This run uses the ASAP7 PDK with modified .lib files. The gates' delay, capacitance and power values were changed, so the results differ from those of the original ASAP7. The other PDK files (.lef, .gds, wire RC) are unchanged.

**config.mk**
```make
export PLATFORM = asap7
export DESIGN_NAME = uart_sync_fifo
export DESIGN_NICKNAME = d
export VERILOG_FILES = /design/src/rtl/uart_fifo_pkg.sv /design/src/rtl/uart_fifo_mem.sv /design/src/rtl/uart_sync_fifo.sv
export SDC_FILE = /design/constraint.sdc
export NUM_CORES = 1
export LEC_CHECK = 0
export ABC_AREA = 1
export ABC_CLOCK_PERIOD_IN_PS = 720
export BC_NLDM_LIB_FILES = /design/modified/asap7sc7p5t_AO_RVT_FF_nldm_211120.lib /design/modified/asap7sc7p5t_INVBUF_RVT_FF_nldm_220122.lib /design/modified/asap7sc7p5t_OA_RVT_FF_nldm_211120.lib /design/modified/asap7sc7p5t_SIMPLE_RVT_FF_nldm_211120.lib /design/modified/asap7sc7p5t_SEQ_RVT_FF_nldm_220123.lib
export BUFFER_PORTS_ARGS = -buffer_cell BUFx2_ASAP7_75t_R
export CORE_ASPECT_RATIO = 1.2
export CORE_MARGIN = 0.5
export CORE_UTILIZATION = 25
export CORNER = BC
export DETAILED_ROUTE_END_ITERATION = 6
export HOLD_SLACK_MARGIN = 2.0
export PLACE_DENSITY = 0.42
export SETUP_SLACK_MARGIN = 5.0
export SYNTH_ARGS = -nofsm -noshare
export SYNTH_HDL_FRONTEND = slang
export SYNTH_SLANG_ARGS = --single-unit
```
**constraint.sdc**
```tcl
# times in ps, capacitances in fF
create_clock -name clk -period 720 [get_ports clk]
set_clock_uncertainty 15 [all_clocks]
set_input_delay 108 -clock clk [delete_from_list [all_inputs] [get_ports clk]]
set_output_delay 108 -clock clk [all_outputs]
set_load 2 [all_outputs]
```
**src/rtl/uart_fifo_pkg.sv**
```systemverilog
// rtl/uart_fifo_pkg.sv - shared constants for the UART receive/transmit FIFO
package uart_fifo_pkg;
    localparam int UART_FIFO_WIDTH      = 8;
    localparam int UART_FIFO_ADDR_WIDTH = 4;

    localparam int FIFO_MODE_STD  = 0;
    localparam int FIFO_MODE_FWFT = 1;
endpackage

```
**src/rtl/uart_fifo_mem.sv**
```systemverilog
// rtl/uart_fifo_mem.sv - FIFO storage: one synchronous write port, one asynchronous read port
module uart_fifo_mem
    import uart_fifo_pkg::*;
#(
    parameter int FIFO_WIDTH = UART_FIFO_WIDTH,
    parameter int ADDR_WIDTH = UART_FIFO_ADDR_WIDTH
) (
    input  logic                  clk,
    input  logic                  w_en,
    input  logic [ADDR_WIDTH-1:0] w_addr,
    input  logic [FIFO_WIDTH-1:0] w_data,
    input  logic [ADDR_WIDTH-1:0] r_addr,
    output logic [FIFO_WIDTH-1:0] r_data
);
    logic [FIFO_WIDTH-1:0] mem_q [2**ADDR_WIDTH];

    // No reset: stored words are simply abandoned when the pointers clear.
    always_ff @(posedge clk) begin
        if (w_en) begin
            mem_q[w_addr] <= w_data;
        end
    end

    assign r_data = mem_q[r_addr];
endmodule

```
**src/rtl/uart_sync_fifo.sv**
```systemverilog
// rtl/uart_sync_fifo.sv - single-clock UART FIFO with std/FWFT read, thresholds and sticky errors
module uart_sync_fifo
    import uart_fifo_pkg::*;
#(
    parameter int FIFO_WIDTH = UART_FIFO_WIDTH,
    parameter int ADDR_WIDTH = UART_FIFO_ADDR_WIDTH,
    parameter int FWFT       = FIFO_MODE_STD,
    parameter int AF_LEVEL   = (1 << ADDR_WIDTH) - 2,
    parameter int AE_LEVEL   = 1
) (
    input  logic                  clk,
    input  logic                  rst,
    input  logic                  flush,
    input  logic                  w_en,
    input  logic [FIFO_WIDTH-1:0] w_data,
    input  logic                  r_en,
    output logic [FIFO_WIDTH-1:0] r_data,
    output logic                  r_valid,
    output logic [ADDR_WIDTH:0]   avail_data,
    output logic [ADDR_WIDTH:0]   avail_room,
    output logic                  is_empty,
    output logic                  is_full,
    output logic                  almost_empty,
    output logic                  almost_full,
    output logic                  overflow,
    output logic                  underflow,
    input  logic                  err_clr
);
    localparam int CW = ADDR_WIDTH + 1;
    localparam logic [CW-1:0] DEPTH_C = CW'(1 << ADDR_WIDTH);
    localparam logic [CW-1:0] AF_C    = CW'(AF_LEVEL);
    localparam logic [CW-1:0] AE_C    = CW'(AE_LEVEL);

    logic [CW-1:0]         wr_pt_q, wr_pt_d, rd_pt_q, rd_pt_d, count_q, count_d;
    logic [CW-1:0]         room_q;
    logic [FIFO_WIDTH-1:0] r_data_q, r_data_d, mem_rdata;
    logic [ADDR_WIDTH-1:0] rd_addr;
    logic                  r_valid_q, r_valid_d;
    logic                  empty_q, full_q, ae_q, af_q;
    logic                  ovf_q, ovf_d, unf_q, unf_d;
    logic                  wr_acc, rd_acc;

    always_comb begin
        wr_acc  = w_en & ~full_q & ~flush;
        rd_acc  = r_en & ~empty_q & ~flush;
        wr_pt_d = flush ? '0 : wr_pt_q + CW'(wr_acc);
        rd_pt_d = flush ? '0 : rd_pt_q + CW'(rd_acc);
        count_d = flush ? '0 : count_q + CW'(wr_acc) - CW'(rd_acc);
        // Set beats clear; a flush cycle leaves both sticky flags alone.
        ovf_d   = flush ? ovf_q : ((w_en & full_q) | (ovf_q & ~err_clr));
        unf_d   = flush ? unf_q : ((r_en & empty_q) | (unf_q & ~err_clr));

        if (FWFT == FIFO_MODE_FWFT) begin
            rd_addr   = rd_pt_d[ADDR_WIDTH-1:0];
            r_valid_d = (count_d != '0);
            // Write-through when the slot being written is the next one presented.
            if (flush)
                r_data_d = r_data_q;
            else if (wr_acc && (wr_pt_q == rd_pt_d))
                r_data_d = w_data;
            else
                r_data_d = mem_rdata;
        end else begin
            rd_addr   = rd_pt_q[ADDR_WIDTH-1:0];
            r_valid_d = rd_acc;
            r_data_d  = rd_acc ? mem_rdata : r_data_q;
        end
    end

    always_ff @(posedge clk or posedge rst) begin
        if (rst) begin
            wr_pt_q   <= '0;
            rd_pt_q   <= '0;
            count_q   <= '0;
            room_q    <= DEPTH_C;
            r_data_q  <= '0;
            r_valid_q <= 1'b0;
            empty_q   <= 1'b1;
            full_q    <= 1'b0;
            ae_q      <= 1'b1;
            af_q      <= 1'b0;
            ovf_q     <= 1'b0;
            unf_q     <= 1'b0;
        end else begin
            wr_pt_q   <= wr_pt_d;
            rd_pt_q   <= rd_pt_d;
            count_q   <= count_d;
            room_q    <= DEPTH_C - count_d;
            r_data_q  <= r_data_d;
            r_valid_q <= r_valid_d;
            empty_q   <= (count_d == '0);
            full_q    <= (count_d == DEPTH_C);
            ae_q      <= (count_d <= AE_C);
            af_q      <= (count_d >= AF_C);
            ovf_q     <= ovf_d;
            unf_q     <= unf_d;
        end
    end

    uart_fifo_mem #(
        .FIFO_WIDTH(FIFO_WIDTH),
        .ADDR_WIDTH(ADDR_WIDTH)
    ) u_mem (
        .clk   (clk),
        .w_en  (wr_acc),
        .w_addr(wr_pt_q[ADDR_WIDTH-1:0]),
        .w_data(w_data),
        .r_addr(rd_addr),
        .r_data(mem_rdata)
    );

    assign r_data       = r_data_q;
    assign r_valid      = r_valid_q;
    assign avail_data   = count_q;
    assign avail_room   = room_q;
    assign is_empty     = empty_q;
    assign is_full      = full_q;
    assign almost_empty = ae_q;
    assign almost_full  = af_q;
    assign overflow     = ovf_q;
    assign underflow    = unf_q;
endmodule

```
**asap7_excerpts/config.mk**
```make
# From asap7/config.mk (excerpt)
# A value set with ?= is a default, which the design's own settings replace.
export DONT_USE_CELLS          = *x1p*_ASAP7* *xp*_ASAP7*
export DONT_USE_CELLS          += SDF* ICG*
export IO_PLACER_H             ?= M4
export IO_PLACER_V             ?= M5
export MIN_ROUTING_LAYER       ?= M2
export MIN_CLK_ROUTING_LAYER   ?= M4
export MAX_ROUTING_LAYER       ?= M7
```
**asap7_excerpts/tech.lef**
```lef
# From asap7/lef/asap7_tech_1x_201209.lef (excerpt)
LAYER M2
  TYPE ROUTING ;
  DIRECTION HORIZONTAL ;
  WIDTH 0.018 ;
  PITCH 0.045 0.036 ;
END M2
LAYER M3
  TYPE ROUTING ;
  DIRECTION VERTICAL ;
  PITCH 0.036 ;
  WIDTH 0.018 ;
END M3
LAYER M4
  TYPE ROUTING ;
  DIRECTION HORIZONTAL ;
  PITCH 0.048 ;
  WIDTH 0.024 ;
END M4
LAYER M5
  TYPE ROUTING ;
  DIRECTION VERTICAL ;
  PITCH 0.048 ;
  WIDTH 0.024 ;
END M5
LAYER M6
  TYPE ROUTING ;
  DIRECTION HORIZONTAL ;
  PITCH 0.064 ;
  WIDTH 0.032 ;
END M6
LAYER M7
  TYPE ROUTING ;
  DIRECTION VERTICAL ;
  PITCH 0.064 ;
  WIDTH 0.032 ;
  TYPE ROUTING ;
  DIRECTION VERTICAL ;
END M7
# From asap7/lef/asap7sc7p5t_28_R_1x_220121a.lef (excerpt)
SITE asap7sc7p5t
  CLASS CORE ;
  SIZE 0.054 BY 0.270 ;
END asap7sc7p5t
```
**asap7_excerpts/setRC.tcl**
```tcl
# From asap7/setRC.tcl (excerpt)
# kohm/um and fF/um, for estimates until the routed wires are extracted.
set_layer_rc -layer M2 -resistance 4.62311E-02 -capacitance 1.84542E-01
set_layer_rc -layer M3 -resistance 3.63251E-02 -capacitance 1.53955E-01
set_layer_rc -layer M4 -resistance 2.03083E-02 -capacitance 1.89434E-01
set_layer_rc -layer M5 -resistance 1.93005E-02 -capacitance 1.71593E-01
set_layer_rc -layer M6 -resistance 1.18619E-02 -capacitance 1.76146E-01
set_layer_rc -layer M7 -resistance 1.25311E-02 -capacitance 1.47030E-01
set_wire_rc -signal -resistance 3.23151E-02 -capacitance 1.73323E-01
set_wire_rc -clock -resistance 5.13971E-02 -capacitance 1.44549E-01
```
**asap7_excerpts/modified/cells.lib**
```liberty
/* Modified .lib (not the original ASAP7 values) */
/* An excerpt, not the whole library; the values are the modified ones that the flow read. It holds,
   for a selection of cell families, the type with the most instances after synthesis of run 1. It
   also covers part of the worst setup path after synthesis of run 1. Some of that path's arcs have
   their delay table, with only the index points near the path's slews and loads. Where several
   tables fit an arc's edges, the slowest sets its delay; tables that set no delay on this path are
   left out. Further tables are examples, with their first few index points only. Units and nominal
   conditions, the same in each file, are given once. Everything else is left out. */
/* /design/modified/asap7sc7p5t_AO_RVT_FF_nldm_211120.lib (modified) */
library (asap7sc7p5t_AO_RVT_FF_nldm_211120) {
  delay_model : table_lookup;
  capacitive_load_unit (1,ff);
  leakage_power_unit : "1pW";
  time_unit : "1ps";
  voltage_unit : "1V";
  nom_voltage : 0.77;
  lu_table_template (delay_template_7x7_x1) {
    variable_1 : input_net_transition;
    variable_2 : total_output_net_capacitance;
  }
  cell (AO21x1_ASAP7_75t_R) {
    area : 0.08748;
    leakage_power () {
      value : 40.1874;
    }
    pin (Y) {
      direction : output;
      function : "(A1 * A2) + (B)";
      timing () {
        related_pin : "A1";
        timing_sense : positive_unate;
        timing_type : combinational;
        cell_rise (delay_template_7x7_x1) {
          index_1 ("5, 10, 20");
          index_2 ("0.72, 1.44, 2.88");
          values ( \
            "18.8274, 22.3007, 28.5218", \
            "20.168, 23.6469, 29.8598", \
            "22.3876, 25.9301, 32.2091" \
          );
        }
      }
    }
    pin (A1) {
      direction : input;
      capacitance : 0.589008;
      rise_capacitance : 0.589008;
      fall_capacitance : 0.581017;
    }
    pin (A2) {
      direction : input;
      capacitance : 0.602464;
      rise_capacitance : 0.602464;
      fall_capacitance : 0.602301;
    }
    pin (B) {
      direction : input;
      capacitance : 0.60274;
      rise_capacitance : 0.595477;
      fall_capacitance : 0.60274;
    }
  }
}
/* /design/modified/asap7sc7p5t_INVBUF_RVT_FF_nldm_220122.lib (modified) */
library (asap7sc7p5t_INVBUF_RVT_FF_nldm_211120) {
  lu_table_template (delay_template_7x7_x1) {
    variable_1 : input_net_transition;
    variable_2 : total_output_net_capacitance;
  }
  cell (BUFx2_ASAP7_75t_R) {
    area : 0.0729;
    leakage_power () {
      value : 45.2289;
    }
    pin (Y) {
      direction : output;
      function : "A";
      timing () {
        related_pin : "A";
        timing_sense : positive_unate;
        timing_type : combinational;
        cell_rise (delay_template_7x7_x1) {
          index_1 ("5, 10");
          index_2 ("1.44, 2.88, 5.76");
          values ( \
            "14.6296, 17.2662, 21.9415", \
            "16.3875, 19.0174, 23.6955" \
          );
        }
      }
    }
    pin (A) {
      direction : input;
      capacitance : 0.519338;
      rise_capacitance : 0.519338;
      fall_capacitance : 0.519035;
    }
  }
  cell (INVx1_ASAP7_75t_R) {
    area : 0.04374;
    leakage_power () {
      value : 13.3726;
    }
    pin (Y) {
      direction : output;
      function : "!A";
      timing () {
        related_pin : "A";
        timing_sense : negative_unate;
        timing_type : combinational;
        cell_fall (delay_template_7x7_x1) {
          index_1 ("10, 20, 40, 80");
          index_2 ("1.44, 2.88, 5.76");
          values ( \
            "11.9051, 17.0545, 26.9619", \
            "15.2403, 21.5384, 31.8738", \
            "19.5251, 28.0414, 40.8749", \
            "24.7875, 36.0315, 53.4403" \
          );
        }
      }
    }
    pin (A) {
      direction : input;
      capacitance : 0.629019;
      rise_capacitance : 0.628984;
      fall_capacitance : 0.629019;
    }
  }
}
/* /design/modified/asap7sc7p5t_OA_RVT_FF_nldm_211120.lib (modified) */
library (asap7sc7p5t_OA_RVT_FF_nldm_211120) {
  lu_table_template (delay_template_7x7_x1) {
    variable_1 : input_net_transition;
    variable_2 : total_output_net_capacitance;
  }
  cell (OAI21x1_ASAP7_75t_R) {
    area : 0.11664;
    leakage_power () {
      value : 36.6298;
    }
    pin (Y) {
      direction : output;
      function : "(!A1 * !A2) + (!B)";
      timing () {
        related_pin : "A1";
        timing_sense : negative_unate;
        timing_type : combinational;
        cell_rise (delay_template_7x7_x1) {
          index_1 ("5, 10, 20");
          index_2 ("0.72, 1.44, 2.88");
          values ( \
            "12.656, 15.8365, 21.99", \
            "15.155, 18.2856, 24.4579", \
            "19.3256, 23.1977, 29.8094" \
          );
        }
      }
    }
    pin (A1) {
      direction : input;
      capacitance : 1.11529;
      rise_capacitance : 1.11529;
      fall_capacitance : 1.10243;
    }
    pin (A2) {
      direction : input;
      capacitance : 0.971028;
      rise_capacitance : 0.969849;
      fall_capacitance : 0.971028;
    }
    pin (B) {
      direction : input;
      capacitance : 1.241;
      rise_capacitance : 1.24044;
      fall_capacitance : 1.241;
    }
  }
}
/* /design/modified/asap7sc7p5t_SIMPLE_RVT_FF_nldm_211120.lib (modified) */
library (asap7sc7p5t_SIMPLE_RVT_FF_nldm_250407) {
  lu_table_template (delay_template_7x7) {
    variable_1 : input_net_transition;
    variable_2 : total_output_net_capacitance;
  }
  power_lut_template (power_template_7x7) {
    variable_1 : input_transition_time;
    variable_2 : total_output_net_capacitance;
  }
  cell (AND3x1_ASAP7_75t_R) {
    area : 0.08748;
    cell_leakage_power : 23.2136;
    leakage_power () {
      value : 23.2136;
    }
    pin (Y) {
      direction : output;
      function : "(A * B * C)";
      timing () {
        related_pin : "A";
        timing_sense : positive_unate;
        timing_type : combinational;
        cell_rise (delay_template_7x7) {
          index_1 ("5, 10");
          index_2 ("0.72, 1.44");
          values ( \
            "21.0051, 24.4189", \
            "22.6796, 26.0745" \
          );
        }
      }
      internal_power () {
        related_pin : "C";
        rise_power (power_template_7x7) {
          index_1 ("5, 10, 20");
          index_2 ("0.72, 1.44, 2.88");
          values ( \
            "0.184684, 0.189699, 0.195751", \
            "0.179238, 0.184199, 0.19027", \
            "0.174185, 0.177431, 0.182839" \
          );
        }
      }
    }
    pin (A) {
      direction : input;
      capacitance : 0.731721;
      rise_capacitance : 0.730713;
      fall_capacitance : 0.731721;
    }
    pin (B) {
      direction : input;
      capacitance : 0.685941;
      rise_capacitance : 0.685941;
      fall_capacitance : 0.673429;
    }
    pin (C) {
      direction : input;
      capacitance : 0.722867;
      rise_capacitance : 0.722867;
      fall_capacitance : 0.709495;
    }
  }
  cell (FAx1_ASAP7_75t_R) {
    area : 0.20412;
    cell_leakage_power : 79.9865;
    leakage_power () {
      value : 79.9865;
    }
    pin (CON) {
      direction : output;
      function : "(!A * !B) + (!A * !CI) + (!B * !CI)";
    }
    pin (SN) {
      direction : output;
      function : "(A * B * !CI) + (A * !B * CI) + (!A * B * CI) + (!A * !B * !CI)";
      timing () {
        related_pin : "CI";
        timing_sense : positive_unate;
        timing_type : combinational;
        when : "(A * !B)";
        cell_rise (delay_template_7x7) {
          index_1 ("10, 20, 40");
          index_2 ("1.44, 2.88, 5.76");
          values ( \
            "32.0124, 47.7547, 79.0333", \
            "34.5536, 50.4301, 81.7605", \
            "39.0525, 55.6069, 87.2358" \
          );
        }
      }
    }
    pin (A) {
      direction : input;
      capacitance : 1.96155;
      rise_capacitance : 1.96155;
      fall_capacitance : 1.95974;
    }
    pin (B) {
      direction : input;
      capacitance : 2.1523;
      rise_capacitance : 2.14916;
      fall_capacitance : 2.1523;
    }
    pin (CI) {
      direction : input;
      capacitance : 1.58524;
      rise_capacitance : 1.58308;
      fall_capacitance : 1.58524;
    }
  }
  cell (NAND2x1_ASAP7_75t_R) {
    area : 0.08748;
    cell_leakage_power : 27.0184;
    leakage_power () {
      value : 27.0184;
    }
    pin (Y) {
      direction : output;
      function : "(!A) + (!B)";
      timing () {
        related_pin : "B";
        timing_sense : negative_unate;
        timing_type : combinational;
        cell_rise (delay_template_7x7) {
          index_1 ("20, 40, 80");
          index_2 ("1.44, 2.88, 5.76");
          values ( \
            "13.0968, 17.6101, 25.5188", \
            "17.3298, 23.2549, 32.5242", \
            "23.5306, 31.2979, 43.5679" \
          );
        }
      }
      internal_power () {
        related_pin : "B";
        rise_power (power_template_7x7) {
          index_1 ("5, 10, 20");
          index_2 ("0.72, 1.44");
          values ( \
            "0.134676, 0.147244", \
            "0.122832, 0.133737", \
            "0.118645, 0.125169" \
          );
        }
      }
    }
    pin (A) {
      direction : input;
      capacitance : 0.949502;
      rise_capacitance : 0.949502;
      fall_capacitance : 0.919873;
    }
    pin (B) {
      direction : input;
      capacitance : 0.950884;
      rise_capacitance : 0.949467;
      fall_capacitance : 0.950884;
    }
  }
  cell (NOR2x2_ASAP7_75t_R) {
    area : 0.1458;
    cell_leakage_power : 66.9763;
    leakage_power () {
      value : 66.9763;
    }
    pin (Y) {
      direction : output;
      function : "(!A * !B)";
      timing () {
        related_pin : "B";
        timing_sense : negative_unate;
        timing_type : combinational;
        cell_fall (delay_template_7x7) {
          index_1 ("20, 40");
          index_2 ("2.88, 5.76");
          values ( \
            "16.2897, 22.203", \
            "20.6566, 28.3874" \
          );
        }
      }
    }
    pin (A) {
      direction : input;
      capacitance : 1.85531;
      rise_capacitance : 1.79413;
      fall_capacitance : 1.85531;
    }
    pin (B) {
      direction : input;
      capacitance : 1.95939;
      rise_capacitance : 1.95939;
      fall_capacitance : 1.95568;
    }
  }
  cell (OR2x2_ASAP7_75t_R) {
    area : 0.08748;
    cell_leakage_power : 65.1474;
    leakage_power () {
      value : 65.1474;
    }
    pin (Y) {
      direction : output;
      function : "(A) + (B)";
      timing () {
        related_pin : "A";
        timing_sense : positive_unate;
        timing_type : combinational;
        cell_rise (delay_template_7x7) {
          index_1 ("5, 10");
          index_2 ("1.44, 2.88, 5.76");
          values ( \
            "17.7118, 20.6324, 25.781", \
            "19.6471, 22.5601, 27.7182" \
          );
        }
      }
    }
    pin (A) {
      direction : input;
      capacitance : 0.591343;
      rise_capacitance : 0.578356;
      fall_capacitance : 0.591343;
    }
    pin (B) {
      direction : input;
      capacitance : 0.589203;
      rise_capacitance : 0.589203;
      fall_capacitance : 0.588615;
    }
  }
  cell (TIEHIx1_ASAP7_75t_R) {
    area : 0.04374;
    cell_leakage_power : 0.683228;
    leakage_power () {
      value : 0.683228;
    }
    pin (H) {
      direction : output;
      function : "1";
    }
  }
  cell (XOR2x1_ASAP7_75t_R) {
    area : 0.17496;
    cell_leakage_power : 80.0527;
    leakage_power () {
      value : 80.0527;
    }
    pin (Y) {
      direction : output;
      function : "(A * !B) + (!A * B)";
      timing () {
        related_pin : "A";
        timing_sense : non_unate;
        timing_type : combinational;
        cell_rise (delay_template_7x7) {
          index_1 ("5, 10");
          index_2 ("0.72, 1.44");
          values ( \
            "13.5981, 16.8985", \
            "15.4922, 18.8076" \
          );
        }
      }
    }
    pin (A) {
      direction : input;
      capacitance : 1.53041;
      rise_capacitance : 1.53041;
      fall_capacitance : 1.51893;
    }
    pin (B) {
      direction : input;
      capacitance : 1.52723;
      rise_capacitance : 1.52723;
      fall_capacitance : 1.47197;
    }
  }
}
/* /design/modified/asap7sc7p5t_SEQ_RVT_FF_nldm_220123.lib (modified) */
library (asap7sc7p5t_SEQ_RVT_FF_nldm_220123) {
  lu_table_template (delay_template_7x7) {
    variable_1 : input_net_transition;
    variable_2 : total_output_net_capacitance;
  }
  power_lut_template (passive_power_template_7x1) {
    variable_1 : input_transition_time;
  }
  cell (DFFHQNx1_ASAP7_75t_R) {
    area : 0.2916;
    leakage_power () {
      value : 70.8281;
    }
    pin (QN) {
      direction : output;
      function : "IQN";
      timing () {
        related_pin : "CLK";
        timing_sense : non_unate;
        timing_type : rising_edge;
        cell_rise (delay_template_7x7) {
          index_1 ("5, 10, 20");
          index_2 ("0.72, 1.44");
          values ( \
            "48.2695, 53.0333", \
            "50.5188, 55.2256", \
            "54.1851, 58.9517" \
          );
        }
      }
    }
    pin (CLK) {
      direction : input;
      capacitance : 0.495909;
      rise_capacitance : 0.491577;
      fall_capacitance : 0.495909;
      internal_power () {
        when : "(!D * !QN)";
        fall_power (passive_power_template_7x1) {
          index_1 ("5, 10");
          values ( \
            "0.430663, 0.427187" \
          );
        }
      }
    }
    pin (D) {
      direction : input;
      capacitance : 0.590282;
      rise_capacitance : 0.590282;
      fall_capacitance : 0.588293;
    }
    ff (IQN,IQNN) {
      clocked_on : "CLK";
      next_state : "!D";
    }
  }
}
```
The following results are with the modified .lib, not the original.
* Word-level counts from Yosys, hierarchy flattened
Memory sizes are Yosys's and may differ from the RTL's. A register that Yosys moved wholly into a read port is not among the register bits.
Index checks and enable logic that the tools add are counted.
** Cells by class
- Add/subtract/negate cells :: 5
- Magnitude comparators :: 2
- Equal/unequal tests :: 1
- Mux-type cells :: 5
- Bitwise logic cells :: 14
- Reductions and logical operators :: 1
** Operator list (number)
- $add 5x1->5 :: 3
- $mux 5 :: 3
- $and 1x1->1 :: 8
- $eq 5x5->1 const B :: 1
- $ge 5x4->1 const B :: 1
- $le 5x1->1 const B :: 1
- $logic_not 5->1 :: 1
- $sub 5x1->5 :: 1
- $sub 5x5->5 const A :: 1
- $not 1->1 :: 4
- $mux 1 :: 2
- $or 1x1->1 :: 2
** Word-level totals
- Register bits :: 27
- RAM bits :: 128
- Memories kept :: 1
** Memories
- u_mem.mem_q :: words 16, width 8, read ports 1, clocked after Yosys merged registers in 1, write ports 1, RTL line uart_fifo_mem.sv:15 : logic [FIFO_WIDTH-1:0] mem_q [2**ADDR_WIDTH];

* Logic depth before layout (Yosys ltp)
Gate-level depths: netlist of run 1.
- Depth after elaboration :: 7
- Mapped depth :: 16
- Gate-level depth less buffers :: 16

* Cells and area by module
A second synthesis of run 1 with hierarchy kept.
** Unflattened totals
- Cell total of the unflattened synthesis :: 996
- Area total of the unflattened synthesis :: 133.976 µm²
** By module, submodules not included
- uart_fifo_mem :: times used 1, cells an instance 818, area each 108.490 µm², seq. area each 37.325 µm²
- uart_sync_fifo :: times used 1, cells an instance 178, area each 25.486 µm², seq. area each 12.131 µm²

* Worst setup path before layout of run 1
Ideal clock, no wire load.
- Path kind :: input to register
- Start point :: input r_en
- End point :: register room_q[4], in the netlist avail_room[4]
- Library setup time :: 21.5 ps
- Arrival time :: 353.4 ps
- Required time :: 683.5 ps
- Slack :: 330.1 ps
- Cell stages on the path :: 14
- Buffers on the path :: 0
- Cells stage by stage :: NAND2x2 -> NOR2x2 -> NAND2x1 -> NAND2x1 -> NAND2x2 -> FAx1 -> INVx1 -> NOR2x1 -> INVx1 -> NAND3x2 -> INVx5 -> NAND2x2 -> NAND2x2 -> NAND2x2
** Between the ends
- Word-level cells in the longest chain between the ends :: 5
** Ends and longest elaborated chain
- start, declared :: RTL line uart_sync_fifo.sv:16 : input logic r_en,
- $and 1x1->1 (2 in a row) :: RTL line uart_sync_fifo.sv:45 : rd_acc = r_en & ~empty_q & ~flush;
- $sub 5x1->5 :: RTL line uart_sync_fifo.sv:48 : count_d = flush ? '0 : count_q + CW'(wr_acc) - CW'(rd_acc);
- $mux 5 :: RTL line uart_sync_fifo.sv:48
- via count_d[1] :: RTL line uart_sync_fifo.sv:34 : logic [CW-1:0] wr_pt_q, wr_pt_d, rd_pt_q, rd_pt_d, count_q, count_d;
- $sub 5x5->5 :: RTL line uart_sync_fifo.sv:88 : room_q <= DEPTH_C - count_d;
- end signal, assigned :: RTL line uart_sync_fifo.sv:88
- end, declared :: RTL line uart_sync_fifo.sv:35 : logic [CW-1:0] room_q;
The timed path passes the listed nets, and every way through them passes these cells.
A chain may end at the register's enable or synchronous reset.

* Cells and area after synthesis of run 1, for the excerpt's cell types
** Cells by type
- AND3x1 :: number 190, area of all instances 16.621 µm²
- NAND2x1 :: number 185, area of all instances 16.184 µm²
- INVx1 :: number 165, area of all instances 7.217 µm²
- DFFHQNx1 :: number 128, area of all instances 37.325 µm²
- AO21x1 :: number 111, area of all instances 9.710 µm²
- BUFx2 :: number 50, area of all instances 3.645 µm²
- OAI21x1 :: number 30, area of all instances 3.499 µm²
- NOR2x2 :: number 3, area of all instances 0.437 µm²
- OR2x2 :: number 2, area of all instances 0.175 µm²
- FAx1 :: number 1, area of all instances 0.204 µm²
- XOR2x1 :: number 1, area of all instances 0.175 µm²
- TIEHIx1 :: number 1, area of all instances 0.044 µm²
- other types (18) :: number 169, area of all instances 30.326 µm²
- total :: number 1036, area of all instances 125.563 µm²

* Cell delays on the worst setup path before layout of run 1
Ideal clock, no wire load.
** Start of the path
- Path kind :: input to register
- Arrival at the input port :: 108.0 ps
** Arcs
- NAND2x2 :: pins B -> Y, edge in and out fall -> rise, slew at the input 0.0 ps, load capacitance 5.53 fF, cell delay 10.7 ps
- NOR2x2 :: pins B -> Y, edge in and out rise -> fall, slew at the input 27.8 ps, load capacitance 4.66 fF, cell delay 22.1 ps
- NAND2x1 :: pins B -> Y, edge in and out fall -> rise, slew at the input 25.9 ps, load capacitance 2.82 fF, cell delay 19.1 ps
- NAND2x1 :: pins A -> Y, edge in and out rise -> fall, slew at the input 23.9 ps, load capacitance 1.96 fF, cell delay 11.4 ps
- NAND2x2 :: pins B -> Y, edge in and out fall -> rise, slew at the input 14.2 ps, load capacitance 4.12 fF, cell delay 13.3 ps
- FAx1 :: pins CI -> SN, edge in and out rise -> rise, slew at the input 23.9 ps, load capacitance 1.58 fF, cell delay 37.0 ps
- INVx1 :: pins A -> Y, edge in and out rise -> fall, slew at the input 37.3 ps, load capacitance 1.53 fF, cell delay 19.4 ps
- NOR2x1 :: pins B -> Y, edge in and out fall -> rise, slew at the input 23.9 ps, load capacitance 1.22 fF, cell delay 16.4 ps
- INVx1 :: pins A -> Y, edge in and out rise -> fall, slew at the input 21.1 ps, load capacitance 4.27 fF, cell delay 26.9 ps
- NAND3x2 :: pins C -> Y, edge in and out fall -> rise, slew at the input 37.0 ps, load capacitance 3.92 fF, cell delay 25.5 ps
- INVx5 :: pins A -> Y, edge in and out rise -> fall, slew at the input 28.3 ps, load capacitance 6.29 fF, cell delay 15.6 ps
- NAND2x2 :: pins A -> Y, edge in and out fall -> rise, slew at the input 19.2 ps, load capacitance 1.95 fF, cell delay 13.1 ps
- NAND2x2 :: pins B -> Y, edge in and out rise -> fall, slew at the input 15.8 ps, load capacitance 1.96 fF, cell delay 8.0 ps
- NAND2x2 :: pins B -> Y, edge in and out fall -> rise, slew at the input 10.1 ps, load capacitance 0.59 fF, cell delay 6.8 ps
** At the end point
- Arrival time :: 353.4 ps
- Required time :: 683.5 ps
- Slack :: 330.1 ps

The following results are with the modified .lib, not the original.
==> metrics.txt, run 1 <==
outcome=complete, no violations; routed length on M4=109 um; Syn-to-layout area delta=8.27%; worst setup margin=296 ps; Pre-antenna DRT Iters=4; Worst EP arrival=466 ps; WHS Path Cells=3; Unique masters post-synth=30; Finished Layout Cells=1,256; first-pass GRT wire length=4.41 mm; total setup buffers inserted after CTS=0; Pwr Total=0.813 mW; vias=8,069; Mapped Cells=1,036; uppermost layer routed=M5; GPL Wtd Cong=0.518; routed wl M3=1.48 mm; FP Rows=90; dpl ws=267 ps; vias per cell=6.42; Synth Cell Area=126 um2; Die Height=25.6 um; Buffers on Ports=38; number of synthesized register bits=160; total I/O pin count=39; worst-margin pin slew=224 ps; P_leak=38.7 nW; die span in x=21.5 um; slew margin rel.=30.1%; Max FO, Critical Path=60; yosys warns=1; power density cells=5980 nW/um2; M2 WL=1.31 mm; final setup fails=0; largest net degree at the start of global routing=61; H-Tree Depth=4; # clock sinks=160; Final Critical Period=424 ps; Routed Antenna Nets=0; fin nets=1,078; Synth Area per Inst=0.121 um2; number of global-route vias before repair=7,516; Seq/Total Area, Yosys=39.4%; gr usage total=6.67%; worst min-delay path category=in2reg; critical path data required time=762 ps; Die Area=548 um2; Hold Buf Count CTS=0; DP Cell Count=1,224; CTS buffer count=17; Max-Cap Viols=0; worst r2r dst=r_data[2]$_DFFE_PP0P_; FMAX=2360 MHz; Routed WL=2.94 mm; critical path launch point type=register; Worst-Skew Late Latency=68 ps; worst hold start=err_clr; Worst Setup Path Type=reg2reg; remaining routing DRC violations=0; Wirelength per Cell=2.34 um; clk slew on worst S/H paths=14 ps; WHS Endpoint=underflow$_DFFE_PP0N_; RSZ-0062 raised after global routing=false; share of cells above drive strength 1=15.4%; 1st-iter DRT viols=121; DP HPWL=1.79 mm; starting density of the core=25.3%; Diodes inserted=0; gr ovfl total=0; setup TNS=0 ps; root buf cell=BUFx8; fin crit share=58.9%; fin util=27.4%; R2R setup slack=296 ps; FF-to-FF path depth=10; crit path capture type=register; Core ar.=496 um2; maximum root-to-sink buffer count=2; Reg-to-Reg Start=rd_pt_q[0]$_DFF_PP0_; fin. max-slew vios=0; Hold Vio Cnt, Final=0; cts repair resizes=0; CTS tree=built; maximum vdd drop=2110 uV
## power by group
group | switching (mW) | internal, mW | total (mW)
clock network | 0.153 | 0.173 | 0.325
registers | 0.0177 | 0.233 | 0.251
logic | 0.170 | 0.0678 | 0.237
## critical path, cell delays in order (launching register included)
cell,delay (ps)
DFFASRHQNx1,59
BUFx6f,43
INVx3,78
BUFx3,68
NAND2x1,25
AND3x1,31
OAI21x1,16
NAND3x1,22
NAND2x1,15
NAND2x1,12
NAND2x1,8
## per-stage QoR
stage / area (um2) / hold WS, ps
finish: 136 / 47.2
global route: 136 / 44.6
CTS: 136 / 45.1
detailed placement: 129 / 53.0
global placement: 129 / 52.5
floorplan: 127 / 53.2
## kinds of logic (layout without fill, tap and decap cells)
family	Yosys count	count (layout)	synth area share, %
other	1	32	0.0348
AND/OR/NAND/NOR	441	441	34.3
XOR/XNOR	2	2	0.267
flip-flops	160	160	39.4
AO/OA/AOI/OAI	180	180	13.7
buffers and inverters	251	260	12.1
adder cells (fa/ha/maj)	1	1	0.163
## routing by layer
| layer | vias to the layer above | global-route usage, % |
|---|---|---|
| M4 | 43 | 1.23 |
| M1 | 3290 | - |
| M5 | 0 | 1.51 |
| M2 | 4493 | 16.0 |
| M6 | 0 | 0 |
| M3 | 243 | 13.6 |
| M7 | - | 0 |
## state kept, by name (all words and copies together) (netlist names), 4 cells and up
signal       flops
avail_data       4
avail_room       5
r_data           8
rd_pt_q          4
u_mem.mem_q    128
wr_pt_q          4
## final cells by class
| type | count | area [um2] |
|---|---|---|
| multi-input combinational | 624 | 60.9 |
| tap | 180 | 5.25 |
| timing repair buffer | 50 | 3.88 |
| fill | 2320 | 360 |
| sequential | 160 | 49.5 |
| clock buffer | 20 | 5.64 |
| inverter | 178 | 8.21 |
| clock inverter | 12 | 1.24 |
| tie | 32 | 1.40 |
## how the worst max path moves through the flow
stage,start,end,slack (ps),cells after the start
4_1_cts,rd_pt_q[0]$_DFF_PP0_,r_data[6]$_DFFE_PP0P_,293,10
6_report,rd_pt_q[0]$_DFF_PP0_,r_data[2]$_DFFE_PP0P_,296,10
3_5_place_dp,r_en,avail_room[4]$_DFF_PP1_,267,15
5_1_grt,rd_pt_q[0]$_DFF_PP0_,r_data[4]$_DFFE_PP0P_,276,10
2_1_floorplan,r_en,avail_room[4]$_DFF_PP1_,330,14
3_3_place_gp,r_en,avail_room[4]$_DFF_PP1_,268,15
## Yosys cell counts
cell type | number | area (um2)
AND3x1 | 190 | 16.6
NAND2x1 | 185 | 16.2
INVx1 | 165 | 7.22
DFFHQNx1 | 128 | 37.3
AO21x1 | 111 | 9.71
BUFx2 | 50 | 3.65
DFFASRHQNx1 | 32 | 12.1
AO21x2 | 31 | 3.16
NAND3x1 | 30 | 4.81
OAI21x1 | 30 | 3.50
NAND2x2 | 23 | 3.35
BUFx6f | 11 | 1.60
BUFx3 | 8 | 0.700
INVx2 | 5 | 0.292
OA21x2 | 5 | 0.510
BUFx12f | 4 | 1.05
INVx3 | 4 | 0.292
NAND3x2 | 4 | 1.17
INVx5 | 3 | 0.306
NOR2x1 | 3 | 0.262
NOR2x2 | 3 | 0.437
AO32x1 | 2 | 0.233
OR2x2 | 2 | 0.175
AND2x2 | 1 | 0.0875
AOI21x1 | 1 | 0.117
FAx1 | 1 | 0.204
INVx4 | 1 | 0.0875
TIEHIx1 | 1 | 0.0437
XOR2x1 | 1 | 0.175
XOR2x2 | 1 | 0.160
## placed cells by master (no fill, tap or decap)
cell type	n
AND2x2	1
AND3x1	190
AO21x1	111
AO21x2	31
AO32x1	2
AOI21x1	1
BUFx16f	16
BUFx2	39
BUFx3	11
BUFx4f	1
BUFx6f	2
BUFx8	1
CKINVDCx6p67	1
DFFASRHQNx1	32
DFFHQNx1	128
FAx1	1
INVx1	164
INVx2	8
INVx3	8
INVx4	3
INVx5	6
NAND2x1	185
NAND2x2	23
NAND3x1	30
NAND3x2	4
NOR2x1	3
NOR2x2	3
OA21x2	5
OAI21x1	30
OR2x2	2
TIEHIx1	32
XOR2x1	1
XOR2x2	1
Note: power is estimated with default switching activity, not from simulation.
==> inputs of run 2 (changes only) <==
Settings changed: ABC_CLOCK_PERIOD_IN_PS 720 to 380, PLACE_DENSITY 0.42 to 0.44.
Clock period 720 ps to 380 ps, I/O delays scaled along.
The following results are with the modified .lib, not the original.
==> run 2 against run 1 <==
  * Power rose by 92%
  * Flip-flop and latch count unchanged
  * Critical path depth up 4
  * Via count is 5.0% higher
  * Worst hold slack worse by 41 ps
  * Critical path type unchanged
  * Critical endpoint is now avail_room[4]$_DFF_PP1_
  * Largest cell class unchanged
==> metrics.txt, run 2 (synthesis gave the netlist of run 1 again) <==
outcome=complete, no violations; cell mode on critical path=NAND2x2; Worst EP arrival=397 ps (-69 ps); CP cell instances=NAND2x2 > NOR2x2 > NAND2x1 > NAND2x1 > NAND2x2 > FAx1 > INVx1 > NOR2x1 > INVx1 > NAND3x2 > INVx5 > NAND2x2 > NAND2x2 > NAND2x2; worst setup margin=20.5 ps (-276 ps); cell-internal power=0.915 mW (+93%); Buffers on Ports=38 (unchanged); Die Area=548 um2 (unchanged); Syn-to-layout area delta=9.80%; first-pass GRT wire length=4.43 mm (+0.54%); FP Rows=90 (unchanged); P_leak=39.7 nW (+2.7%); RSZ-0062 raised after global routing=false; Worst Setup Path Type=reg2reg; final setup fails=0 (unchanged); setup TNS=0 ps (unchanged); Critical Path Source=is_empty$_DFF_PP1_; dpl ws=19.0 ps (-248 ps); most flop-heavy register=u_mem.mem_q; fin nets=1,096 (+1.7%); vias=8,475 (+5.0%); logic gate share of total power=29.5% (+0.3 points); GPL Wtd Cong=0.528 (+1.9%); crit path capture type=register; Core ar.=496 um2 (unchanged); maximum root-to-sink buffer count=2 (unchanged); worst min-delay path category=in2reg; remaining routing DRC violations=0 (unchanged); gr usage total=6.72% (+0.047 points); Hold Vio Cnt, Final=0 (unchanged); number of global-route vias before repair=7,605 (+1.2%); 1st-iter DRT viols=131 (+8.3%); H-Tree Depth=4 (unchanged); number of flip-flops in the largest register=128 (unchanged); Max stage delay cell, worst path=DFFASRHQNx1; DP HPWL=1.87 mm (+5.0%); critical path data required time=417 ps (-345 ps); Pre-antenna DRT Iters=4 (unchanged); largest net degree at the start of global routing=39 (-36%); maximum vdd drop=3750 uV (+77%); CTS tree=built; Psw=0.648 mW (+91%); Wirelength per Cell=2.33 um (-0.64%); fin crit share=94.6% (+36 points); clock share of power=40.1% (about the same); R2R setup slack=20 ps (-276 ps); die span in x=21.5 um (unchanged); root buf cell=BUFx8; Final Critical Period=360 ps (-64.3 ps); Worst-Skew Late Latency=71 ps (+3 ps); slew margin rel.=58.9% (+29 points); starting density of the core=25.3% (unchanged); Max FO, Critical Path=4 (-93%); power density cells=11,300 nW/um2 (+90%); Seq pwr share=30.4% (-0.4 points); commonest cells after routing, fill and taps aside=190 x AND3x1, 185 x NAND2x1, 164 x INVx1; critical path launch point type=register; FF-to-FF path depth=14 (+4); total I/O pin count=39 (unchanged); worst r2r dst=avail_room[4]$_DFF_PP1_; CTS buffer count=17 (unchanged); clk slew on worst S/H paths=12 ps (about the same); Routed Antenna Nets=0 (unchanged); fin. max-slew vios=0 (unchanged); gr ovfl total=0 (unchanged); share of cells above drive strength 1=16.8% (+1.4 points); Filler cells=2,280 (-1.7%); CP endpoint=avail_room[4]$_DFF_PP1_; Die Height=25.6 um (unchanged); Max-Cap Viols=0 (unchanged); commonest non-fill, non-tap cell in the layout=AND3x1; FMAX=2780 MHz (+18%); # clock sinks=160 (unchanged); vias per cell=6.65 (+3.5%); switching share of total power=41.5% (-0.34 points); Pwr Total=1.56 mW (+92%); Reg-to-Reg Start=is_empty$_DFF_PP1_; Largest stage delay, worst path=68 ps (-10 ps); Routed WL=2.96 mm (+0.78%); worst-margin pin slew=131 ps (-92.3 ps); Diodes inserted=0 (unchanged)
## run 2: layout make-up
type / instances / area, um2 / area share [%]
Multi-Input combinational cell: 624 / 60.9 / 44.2
Clock inverter: 12 / 1.20 / 0.867
Clock buffer: 20 / 5.83 / 4.23
Sequential cell: 160 / 49.5 / 35.9
Tap cell: 180 / 5.25 / 3.81
Inverter: 178 / 8.21 / 5.95
Tie cell: 32 / 1.40 / 1.02
Timing Repair Buffer: 68 / 5.66 / 4.10
## run 2: critical path: cells and delay by family, from the launching register on
kind	cells	cell delay, ps
simple gates	10	156
flops	1	68
buf+inv	3	64
fa+ha+maj	1	35
## run 2: stage by stage
| step | std cells | hold WS [ps] | util (%) | instance area (um2) |
|---|---|---|---|---|
| 4_1_cts | 1273 | 5.59 | 27.8 | 138 |
| 3_5_place_dp | 1235 | 53.0 | 26.3 | 130 |
| 3_3_place_gp | 1235 | 52.9 | 26.3 | 130 |
| 5_1_grt | 1274 | 4.60 | 27.8 | 138 |
| 6_report | 1274 | 6.67 | 27.8 | 138 |
| 2_1_floorplan | 1067 | 38.2 | - | 127 |
## run 2: per-layer routing
layer  GRT usage (%)  routed length [um]  vias up
M1                 -                   -     3327
M3              13.9                1530      290
M4              1.33                 124       42
M7                 0                   0        -
M5              1.46                  45        0
M2              15.8                1270     4816
M6                 0                   0        0
## run 2: how the worst min path moves through the flow
stage / start / to / depth (start not counted)
2_1_floorplan: flush / avail_data[1]$_DFF_PP0_ / 1
3_3_place_gp: r_data[3]$_DFFE_PP0P_ / r_data[3]$_DFFE_PP0P_ / 3
3_5_place_dp: r_data[3]$_DFFE_PP0P_ / r_data[3]$_DFFE_PP0P_ / 3
4_1_cts: flush / avail_data[1]$_DFF_PP0_ / 3
5_1_grt: err_clr / overflow$_DFFE_PP0N_ / 4
6_report: flush / avail_data[1]$_DFF_PP0_ / 3
## run 2: power by group through the flow
stage | Clock, mW | Sequential [mW] | Combinational (mW)
final | 0.628 | 0.475 | 0.461
after global routing | 0.656 | 0.479 | 0.493
after CTS | 0.637 | 0.476 | 0.469
after detailed placement | 0 | 0.486 | 0.464
after global placement | 0 | 0.487 | 0.464
after floorplan | 0 | 0.481 | 0.376
## run 2: repair_timing
item	4_1_cts	5_1_grt
endpoints found under the hold margin	10	0
gates resized for setup	0	0
setup endpoints to repair	0	1
setup buffers	0	1
hold buffers	6	0
